--- src/rtl/keypad_lock_ctrl_pkg.sv ---
// Shared state encodings for the keypad lock controller and its benches.
package lock_pkg;

    localparam int STATE_W = 3;

    typedef enum logic [STATE_W-1:0] {
        S_LOCKED   = 3'b000,
        S_INPUT    = 3'b001,
        S_VERIFY   = 3'b010,
        S_ERROR    = 3'b011,
        S_UNLOCKED = 3'b100,
        S_LOCKOUT  = 3'b101,
        S_PROGRAM  = 3'b110
    } state_t;

endpackage

--- src/rtl/keypad_lock_ctrl_if.sv ---
// Keypad-side inputs and status outputs of the lock controller.
interface keypad_lock_ctrl_if #(
    parameter int DIGIT_W = 4,
    parameter int DCNT_W  = 3,
    parameter int FCNT_W  = 2
);
    logic               key_valid;
    logic [DIGIT_W-1:0] key_digit;
    logic               key_clear;
    logic               relock;
    logic               prog_en;
    logic [2:0]         state;
    logic               unlocked;
    logic               error;
    logic               lockout;
    logic [DCNT_W-1:0]  digit_cnt;
    logic [FCNT_W-1:0]  fail_cnt;

    modport master (
        output key_valid, key_digit, key_clear, relock, prog_en,
        input  state, unlocked, error, lockout, digit_cnt, fail_cnt
    );

    modport slave (
        input  key_valid, key_digit, key_clear, relock, prog_en,
        output state, unlocked, error, lockout, digit_cnt, fail_cnt
    );
endinterface

--- src/rtl/keypad_lock_ctrl_timer.sv ---
// Loadable down-counter shared by the lockout and unlock timeouts.
// expired flags the last cycle of a loaded period (count at 1), so a
// load of N keeps the owning state alive for exactly N cycles.
module lock_timer #(
    parameter int W = 6
) (
    input  logic         clk,
    input  logic         reset,
    input  logic         load,
    input  logic [W-1:0] load_val,
    input  logic         en,
    output logic         expired
);
    logic [W-1:0] count;

    // Load wins over counting; stop at zero so the counter never wraps.
    always_ff @(posedge clk) begin
        if (reset) begin
            count <= '0;
        end else if (load) begin
            count <= load_val;
        end else if (en && count != '0) begin
            count <= count - W'(1);
        end
    end

    assign expired = (count <= W'(1));
endmodule

--- src/rtl/keypad_lock_ctrl.sv ---
// Keypad lock sequencing controller: entry collection, code compare,
// failure counting with lockout, auto-relock and code reprogramming.
//
// state    | meaning
// ---------+---------------------------------------------------------
// LOCKED   | idle, waiting for the first digit
// INPUT    | collecting digits into the entry buffer
// VERIFY   | one cycle: compare entry buffer with stored code
// ERROR    | one cycle: wrong code reported
// UNLOCKED | door open, relock timer running
// LOCKOUT  | too many failures, inputs ignored until timer expires
// PROGRAM  | collecting a new code, timer frozen
module keypad_lock_ctrl
    import lock_pkg::*;
#(
    parameter int CODE_LEN       = 4,
    parameter int DIGIT_W        = 4,
    parameter int MAX_TRIES      = 3,
    parameter int LOCKOUT_CYCLES = 16,
    parameter int UNLOCK_CYCLES  = 32,
    parameter logic [CODE_LEN*DIGIT_W-1:0] DEFAULT_CODE = 16'h1234
) (
    input logic               clk,
    input logic               reset,
    keypad_lock_ctrl_if.slave bus
);
    localparam int CW    = CODE_LEN * DIGIT_W;
    localparam int DW    = $clog2(CODE_LEN + 1);
    localparam int FW    = $clog2(MAX_TRIES + 1);
    localparam int TMAX  = (LOCKOUT_CYCLES > UNLOCK_CYCLES) ? LOCKOUT_CYCLES : UNLOCK_CYCLES;
    localparam int TW    = $clog2(TMAX + 1);

    state_t        state, state_nxt;
    logic [CW-1:0] code, code_nxt;
    logic [CW-1:0] entry_buf, buf_nxt, slot_buf;
    logic [DW-1:0] digit_cnt, dcnt_nxt, dcnt_inc;
    logic [FW-1:0] fail_cnt, fcnt_nxt, fcnt_inc;
    logic          tmr_load, tmr_en, tmr_expired;
    logic [TW-1:0] tmr_val;

    lock_timer #(.W(TW)) u_timer (
        .clk      (clk),
        .reset    (reset),
        .load     (tmr_load),
        .load_val (tmr_val),
        .en       (tmr_en),
        .expired  (tmr_expired)
    );

    assign dcnt_inc = digit_cnt + DW'(1);
    assign fcnt_inc = fail_cnt + FW'(1);

    // Entry buffer with the incoming digit placed at slot digit_cnt (slot 0 = MSD).
    always_comb begin
        slot_buf = entry_buf;
        for (int i = 0; i < CODE_LEN; i++) begin
            if (int'(digit_cnt) == i) begin
                slot_buf[(CODE_LEN-1-i)*DIGIT_W +: DIGIT_W] = bus.key_digit;
            end
        end
    end

    // Register all controller state; reset restores the factory code.
    always_ff @(posedge clk) begin
        if (reset) begin
            state     <= S_LOCKED;
            code      <= DEFAULT_CODE;
            entry_buf <= '0;
            digit_cnt <= '0;
            fail_cnt  <= '0;
        end else begin
            state     <= state_nxt;
            code      <= code_nxt;
            entry_buf <= buf_nxt;
            digit_cnt <= dcnt_nxt;
            fail_cnt  <= fcnt_nxt;
        end
    end

    // Next-state, counter updates and timer control.
    always_comb begin
        state_nxt = state;
        code_nxt  = code;
        buf_nxt   = entry_buf;
        dcnt_nxt  = digit_cnt;
        fcnt_nxt  = fail_cnt;
        tmr_load  = 1'b0;
        tmr_val   = '0;
        tmr_en    = 1'b0;

        case (state)
            S_LOCKED: begin
                if (bus.key_valid) begin
                    buf_nxt   = slot_buf;
                    dcnt_nxt  = DW'(1);
                    state_nxt = (CODE_LEN == 1) ? S_VERIFY : S_INPUT;
                end
            end
            S_INPUT: begin
                if (bus.key_clear) begin
                    dcnt_nxt  = '0;
                    state_nxt = S_LOCKED;
                end else if (bus.key_valid) begin
                    buf_nxt  = slot_buf;
                    dcnt_nxt = dcnt_inc;
                    if (dcnt_inc == DW'(CODE_LEN)) begin
                        state_nxt = S_VERIFY;
                    end
                end
            end
            S_VERIFY: begin
                dcnt_nxt = '0;
                if (entry_buf == code) begin
                    fcnt_nxt  = '0;
                    tmr_load  = 1'b1;
                    tmr_val   = TW'(UNLOCK_CYCLES);
                    state_nxt = S_UNLOCKED;
                end else begin
                    fcnt_nxt = fcnt_inc;
                    if (fcnt_inc == FW'(MAX_TRIES)) begin
                        tmr_load  = 1'b1;
                        tmr_val   = TW'(LOCKOUT_CYCLES);
                        state_nxt = S_LOCKOUT;
                    end else begin
                        state_nxt = S_ERROR;
                    end
                end
            end
            S_ERROR: begin
                state_nxt = S_LOCKED;
            end
            S_LOCKOUT: begin
                tmr_en = 1'b1;
                if (tmr_expired) begin
                    fcnt_nxt  = '0;
                    state_nxt = S_LOCKED;
                end
            end
            S_UNLOCKED: begin
                tmr_en = 1'b1;
                if (bus.relock || tmr_expired) begin
                    state_nxt = S_LOCKED;
                end else if (bus.prog_en) begin
                    dcnt_nxt  = '0;
                    state_nxt = S_PROGRAM;
                end
            end
            S_PROGRAM: begin
                if (bus.key_clear) begin
                    dcnt_nxt  = '0;
                    tmr_load  = 1'b1;
                    tmr_val   = TW'(UNLOCK_CYCLES);
                    state_nxt = S_UNLOCKED;
                end else if (bus.key_valid) begin
                    buf_nxt = slot_buf;
                    if (dcnt_inc == DW'(CODE_LEN)) begin
                        code_nxt  = slot_buf;
                        dcnt_nxt  = '0;
                        tmr_load  = 1'b1;
                        tmr_val   = TW'(UNLOCK_CYCLES);
                        state_nxt = S_UNLOCKED;
                    end else begin
                        dcnt_nxt = dcnt_inc;
                    end
                end
            end
            default: begin
                dcnt_nxt  = '0;
                state_nxt = S_LOCKED;
            end
        endcase
    end

    assign bus.state     = state;
    assign bus.unlocked  = (state == S_UNLOCKED);
    assign bus.error     = (state == S_ERROR);
    assign bus.lockout   = (state == S_LOCKOUT);
    assign bus.digit_cnt = digit_cnt;
    assign bus.fail_cnt  = fail_cnt;
endmodule

--- src/flat_wrapper.sv ---
// flat-port wrapper written by rule: the top's interface ports become plain ports
module keypad_lock_ctrl_flat import lock_pkg::*;
#(
    parameter int CODE_LEN       = 4,
    parameter int DIGIT_W        = 4,
    parameter int MAX_TRIES      = 3,
    parameter int LOCKOUT_CYCLES = 16,
    parameter int UNLOCK_CYCLES  = 32,
    parameter logic [CODE_LEN*DIGIT_W-1:0] DEFAULT_CODE = 16'h1234
)
  (clk, reset, bus_key_valid, bus_key_digit, bus_key_clear, bus_relock, bus_prog_en, bus_state, bus_unlocked, bus_error, bus_lockout, bus_digit_cnt, bus_fail_cnt);
  keypad_lock_ctrl_if #(.DIGIT_W(DIGIT_W), .DCNT_W(3), .FCNT_W(2)) bus_i ();
  input logic clk;
  input logic reset;
  input wire logic [$bits(bus_i.key_valid)-1:0] bus_key_valid;
  input wire logic [$bits(bus_i.key_digit)-1:0] bus_key_digit;
  input wire logic [$bits(bus_i.key_clear)-1:0] bus_key_clear;
  input wire logic [$bits(bus_i.relock)-1:0] bus_relock;
  input wire logic [$bits(bus_i.prog_en)-1:0] bus_prog_en;
  output wire logic [$bits(bus_i.state)-1:0] bus_state;
  output wire logic [$bits(bus_i.unlocked)-1:0] bus_unlocked;
  output wire logic [$bits(bus_i.error)-1:0] bus_error;
  output wire logic [$bits(bus_i.lockout)-1:0] bus_lockout;
  output wire logic [$bits(bus_i.digit_cnt)-1:0] bus_digit_cnt;
  output wire logic [$bits(bus_i.fail_cnt)-1:0] bus_fail_cnt;
  assign bus_i.key_valid = bus_key_valid;
  assign bus_i.key_digit = bus_key_digit;
  assign bus_i.key_clear = bus_key_clear;
  assign bus_i.relock = bus_relock;
  assign bus_i.prog_en = bus_prog_en;
  assign bus_state = bus_i.state;
  assign bus_unlocked = bus_i.unlocked;
  assign bus_error = bus_i.error;
  assign bus_lockout = bus_i.lockout;
  assign bus_digit_cnt = bus_i.digit_cnt;
  assign bus_fail_cnt = bus_i.fail_cnt;
  keypad_lock_ctrl #(.CODE_LEN(CODE_LEN), .DIGIT_W(DIGIT_W), .MAX_TRIES(MAX_TRIES), .LOCKOUT_CYCLES(LOCKOUT_CYCLES), .UNLOCK_CYCLES(UNLOCK_CYCLES), .DEFAULT_CODE(DEFAULT_CODE)) u_core (.clk(clk), .reset(reset), .bus(bus_i));
endmodule
--- config.mk ---
export PLATFORM = ihp-sg13g2
export DESIGN_NAME = keypad_lock_ctrl_flat
export DESIGN_NICKNAME = d
export VERILOG_FILES = /design/src/rtl/keypad_lock_ctrl_pkg.sv /design/src/rtl/keypad_lock_ctrl_if.sv /design/src/rtl/keypad_lock_ctrl_timer.sv /design/src/rtl/keypad_lock_ctrl.sv /design/src/flat_wrapper.sv
export SDC_FILE = /design/constraint.sdc
export NUM_CORES = 1
export LEC_CHECK = 0
export BUFFER_PORTS_ARGS = -buffer_cell sg13g2_buf_4
export CORE_ASPECT_RATIO = 0.9
export CORE_MARGIN = 20
export CORE_UTILIZATION = 54
export DETAILED_ROUTE_END_ITERATION = 12
export PLACE_DENSITY = 0.78
export SKIP_CTS_REPAIR_TIMING = 1
export SYNTH_ARGS = -nofsm -noshare
export SYNTH_HDL_FRONTEND = slang
export SYNTH_HIERARCHICAL = 1
export SYNTH_SLANG_ARGS = --single-unit
--- constraint.sdc ---
create_clock -name clk -period 1.23 [get_ports clk]
set_input_delay 0.246 -clock clk [delete_from_list [all_inputs] [get_ports clk]]
set_output_delay 0.246 -clock clk [all_outputs]
set_load 0.05 [all_outputs]
Word-level counts from Yosys, hierarchy flattened. Cells that the tools add are included.

Register bits: 46. Logic and storage cells: 96.

Add/sub/neg operators: 3. $lt $le $gt $ge: 1. Eq/ne operators: 22. Muxes and demuxes: 46. Bitwise logic cells: 2. Reduce and logical (&&, ||, !) cells: 16.

Operators by type and width (number): $mux W3 (19); $mux W6 (6); $mux W16 (2); $pmux W16 S2 (1); $eq A3 B3 Y1 const B (6); $pmux W3 S6 (1); $eq A16 B16 Y1 (1); $mux W4 (4); $pmux W3 S5 (1); $pmux W6 S2 (1); $eq A3 B2 Y1 const B (3); $ne A3 B2 Y1 const B (3); $ne A2 B2 Y1 const B (4); $reduce_and A7 Y1 (1); $le A6 B1 Y1 const B (1); $logic_not A3 Y1 (2); $mux W1 (6); $ne A3 B3 Y1 const B (2); $reduce_and A6 Y1 (1); $reduce_bool A2 Y1 (3); $reduce_bool A6 Y1 (1); $reduce_or A2 Y1 (3); $sub A6 B1 Y6 const B (1); $mux W5 (1); other kinds (13) (16).

Logic depth before layout (Yosys ltp).
Depth after elaboration: 7. Gate-level depth with buffers: 9. Depth with buffers taken out: 9.

Hierarchy. Netlist, hierarchy kept.

Modules (own cells, without submodules): keypad_lock_ctrl (times used 1, cells each 249, area each 4185.7 µm², seq. area each 1959.6 µm²); lock_timer (times used 1, cells each 48, area each 691.2 µm², seq. area each 293.9 µm²).

Worst setup path after synthesis. OpenSTA, ideal clock, no wires.

Path type: register -> register. Start point: register u_core.state[2], in the netlist u_core/bus.state[2]. End point: register u_core.fail_cnt[1], in the netlist u_core/bus.fail_cnt[1]. Setup time: 0.126 ns. Arrival: 1.353 ns. Required time: 1.104 ns. Setup slack: -0.249 ns. Cell stages (with the launch flop): 8. Clock period less this slack: 1.479 ns. Path through: dfrbpq_1 > buf_16 > nor2b_1 > and2_1 > a21oi_1 > nor3_1 > o21ai_1 > a21oi_1.

Cells in the longest elaborated chain, start to end: 3. Elaborated cells on any way between the ends: 6. Those cells by class: 3 x eq/ne; 1 x mux; 2 x reduce/logical.

Ends and longest elaborated chain: start, declared (line keypad_lock_ctrl.sv:33) `state_t state, state_nxt;`; start signal, assigned (line keypad_lock_ctrl.sv:72) `state <= state_nxt;`; $eq A3 B3 Y1 *; via bus_lockout (line flat_wrapper.sv:23) `output wire logic [$bits(bus_i.lockout)-1:0] bus_lockout;`; $ne A2 B1 Y1 (no source line) or $reduce_bool A2 Y1 (tied branches); $reduce_and A2 Y1 (no source line); end signal, assigned (line keypad_lock_ctrl.sv:76) `fail_cnt <= fcnt_nxt;`; end, declared (line keypad_lock_ctrl.sv:37) `logic [FW-1:0] fail_cnt, fcnt_nxt, fcnt_inc;`.

Mark *: on every way through the listed nets, which the timed path passes. The rest lies on a longest branch. A chain may end at the register's enable or synchronous reset.

Final worst setup path.
Start point: register u_core.code[9]. End point: register u_core.u_timer.count[2].

Cells in the longest elaborated chain, start to end: 4. Elaborated cells on any way between the ends: 7. Those cells by class: 1 x eq/ne; 5 x mux; 1 x reduce/logical.

Ends and longest elaborated chain: start, declared (line keypad_lock_ctrl.sv:34) `logic [CW-1:0] code, code_nxt;`; start signal, assigned (line keypad_lock_ctrl.sv:73) `code <= code_nxt;`; $eq A16 B16 Y1 * (line keypad_lock_ctrl.sv:113) `if (entry_buf == code) begin`; $mux W1 * (line keypad_lock_ctrl.sv:113); $pmux W1 S2 * (line keypad_lock_ctrl.sv:91) `case (state)`; via u_core.tmr_load (line keypad_lock_ctrl.sv:38) `logic tmr_load, tmr_en, tmr_expired;`; $mux W6 or $reduce_bool A2 Y1 (tied branches); end signal, assigned (line keypad_lock_ctrl_timer.sv:21) `count <= load_val;`; end signal, assigned (line keypad_lock_ctrl_timer.sv:23) `count <= count - W'(1);`; end, declared (line keypad_lock_ctrl_timer.sv:14) `logic [W-1:0] count;`.

Marked as above.

==> flow_summary.json <==
{
  "critical_path_class": "reg -> reg",
  "violations": "negative setup slack",
  "grt_util_metal2": 0.1806,
  "worst_slew_pin_slew_ns": 0.1965,
  "p_sw_frac": 0.2314,
  "power_frac_comb": 0.236,
  "post-route-drc-count": 0,
  "fanout_violations": 0,
  "ctsRootBufferMaster": "buf_4",
  "fmax_mhz": 753.8,
  "postLayoutCoreUtil": 0.7051,
  "htreeDepth": 3,
  "ys_seq_area_frac": 0.4621,
  "setup.worst_path.end": "u_core/u_timer/count[2]",
  "dr_wl_metal3_um": 3689,
  "grt_pass1_vias": 2363,
  "drv_cap": 0,
  "ant_nets": 0,
  "power_mw": 3.608,
  "r2r_end": "u_core/u_timer/count[2]",
  "syn_inst": 297,
  "max_slew_margin": 0.9216,
  "r2r-start": "u_core/code[9]",
  "place_hpwl_um": 6844,
  "portBuffers": 20,
  "die_y_um": 130.2,
  "rows": 23,
  "wl_metal2_um": 5068,
  "synth_top_cell_by_area": "dfrbpq_1",
  "clk_latency_ns": 0.23,
  "wl_metal4_um": 189,
  "antenna_cells": 0,
  "cts_inserted_buffers": 9,
  "final_nets": 432,
  "die_area_um2": 18250,
  "die_w_um": 140.2,
  "synth-main-ff-cell": "dfrbpq_1",
  "grt_first_pass_wirelength_um": 14270,
  "period_share": 1.079,
  "setup_viol": 7,
  "rrSetupSlack_ns": -0.1,
  "viasPerCell": 5.550,
  "worstHoldPathType": "in -> reg",
  "startpoint": "u_core/code[9]",
  "rr_worst_depth": 8,
  "syn_area_per_cell_um2": 16.42,
  "hold_violations": 0,
  "synth.area.top_cells": "dfrbpq_1, mux2_1, nor2_1",
  "use_metal4": 0,
  "firstDrtPassIters": 4,
  "drv_slew": 0,
  "power_per_cell_area_nw_per_um2": 589.5,
  "synth.top_cell.area_share": 0.4621,
  "synthesis.area_um2": 4877,
  "drt_iter0_drc": 98,
  "groute.usage.overall": 0.06835,
  "wire_per_inst_um": 21.20,
  "synth-seq-cells": 46,
  "layout_common_cells": "tiehi, buf_1, buf_4, nor2_1",
  "p_seq_frac": 0.600,
  "intPower_mw": 2.773,
  "power.share.clock": 0.164,
  "layout_commonest_cell": "tiehi",
  "taps": 0,
  "gp_congestion": 0.4719,
  "coreArea_um2": 8680,
  "rsz0062_at_grt": "yes",
  "cp_data_required_time_ns": 1.32,
  "p_switching_mw": 0.8349,
  "clk_transition_reported_paths_ns": 0.05,
  "grtUsagemetal3": 0.1020,
  "syn_to_final_growth_pct": 25.48,
  "pre_cts_slack_ns": -0.09756,
  "clock_path_buffers": 2,
  "crit_path_start_kind": "flip-flop",
  "cts_tree": "built",
  "critPathMaxFanout": 3,
  "yosysWarnings": 5,
  "routed_wl_um": 8947,
  "clock_skew_ns": 0.006061,
  "cp.arrival_ns": 1.42,
  "synth_cell_type_count": 33,
  "ir_worst_vdd_mv": 4.350,
  "gr-total-overflow": 0,
  "ios": 21,
  "setup_tns_ns": -0.5082,
  "num_vias": 2342,
  "status": "complete, but fails checks",
  "initial_core_util": 0.5619,
  "layout_setup_ws_ns": -0.09664,
  "cp-end-kind": "flip-flop",
  "cts.sinks": 46,
  "grt-busiest-layer": "Metal2",
  "drive_above_1_share": 0.1991,
  "leakage_nw": 192.6,
  "period_minus_slack_ns": 1.327,
  "antenna_found_initial": 0,
  "grt_max_degree": 9
}
## cell usage after synthesis, types with 2 or more instances
cell type	count
o21ai_1	9
a21o_1	2
and2_1	7
nand4_1	6
nand3_1	8
inv_1	10
nor3_1	17
xnor2_1	16
a221oi_1	5
a22oi_1	5
tiehi	2
nor2_2	2
nor2_1	33
buf_1	6
nor2b_2	4
or2_1	8
a21oi_1	19
mux2_1	30
dfrbpq_1	46
nor2b_1	22
nand2_1	24
nand2b_1	5
## per-layer routing
metal | vias to the layer above | share of wire
Metal1 | 1256 | -
Metal2 | 1035 | 0.57
Metal3 | 51 | 0.41
Metal4 | 0 | 0.021
Metal5 | - | 0
## critical path: stages (launching register included)
cell and delay (ns):
dfrbpq_1 0.20, xnor2_1 0.11, nand4_1 0.18, nor4_2 0.22
nor3_2 0.08, nor2_2 0.13, a21o_1 0.11, a21oi_1 0.03
a221oi_1 0.11
## final cells by class
type,count,area (µm²)
repair buffers,76,758.4
tie cells,50,362.9
inverters,10,54.43
flip-flops and latches,46,2283
fillers,412,2560
multi-input cells,229,2520
clock inverters,2,10.89
clock buffers,9,130.6
## power by group through the flow
stage	sequential (mW)	combinational (mW)	clock, mW
after floorplan	2.25	0.491	0
after global placement	2.19	0.761	0
after detailed placement	2.20	0.776	0
after CTS	2.17	0.780	0.609
after global routing	2.17	0.908	0.659
final	2.16	0.850	0.593
## per-stage QoR
step / instance area (µm²) / instances / hold slack, ns
floorplan: 5247 / 344 / 0.2873
global placement: 5786 / 403 / 0.2975
detailed placement: 5786 / 403 / 0.3152
CTS: 5928 / 414 / 0.1784
global route: 6120 / 422 / 0.1652
finish: 6120 / 422 / 0.1784
## kinds of logic after synthesis
| kind of cell | after synthesis | synth area share |
|---|---|---|
| simple gates | 143 | 0.2567 |
| flops | 46 | 0.4621 |
| compound gates | 40 | 0.08330 |
| mux | 30 | 0.1116 |
| buf+inv | 19 | 0.03423 |
| xor+xnor | 16 | 0.04762 |
| other cells | 3 | 0.004464 |
## flip-flops by register name (all words and copies together), names as in the netlist
name and cells:
u_core/code 16, u_core/entry_buf 16, u_core/u_timer/count 6, u_core/bus.digit_cnt 3, u_core/bus.state 3, u_core/bus.fail_cnt 2
## worst min path at each step
stage               slack (ns)                      end  cells past startpoint           start
finish                    0.18  u_core/u_timer/count[4]                      2           reset
global placement          0.30           u_core/code[0]                      2  u_core/code[0]
CTS                       0.18  u_core/u_timer/count[4]                      2           reset
detailed placement        0.32           u_core/code[3]                      2  u_core/code[3]
global route              0.17  u_core/u_timer/count[4]                      2           reset
floorplan                 0.29           u_core/code[0]                      2  u_core/code[0]
(Power assumes the default switching activity.)
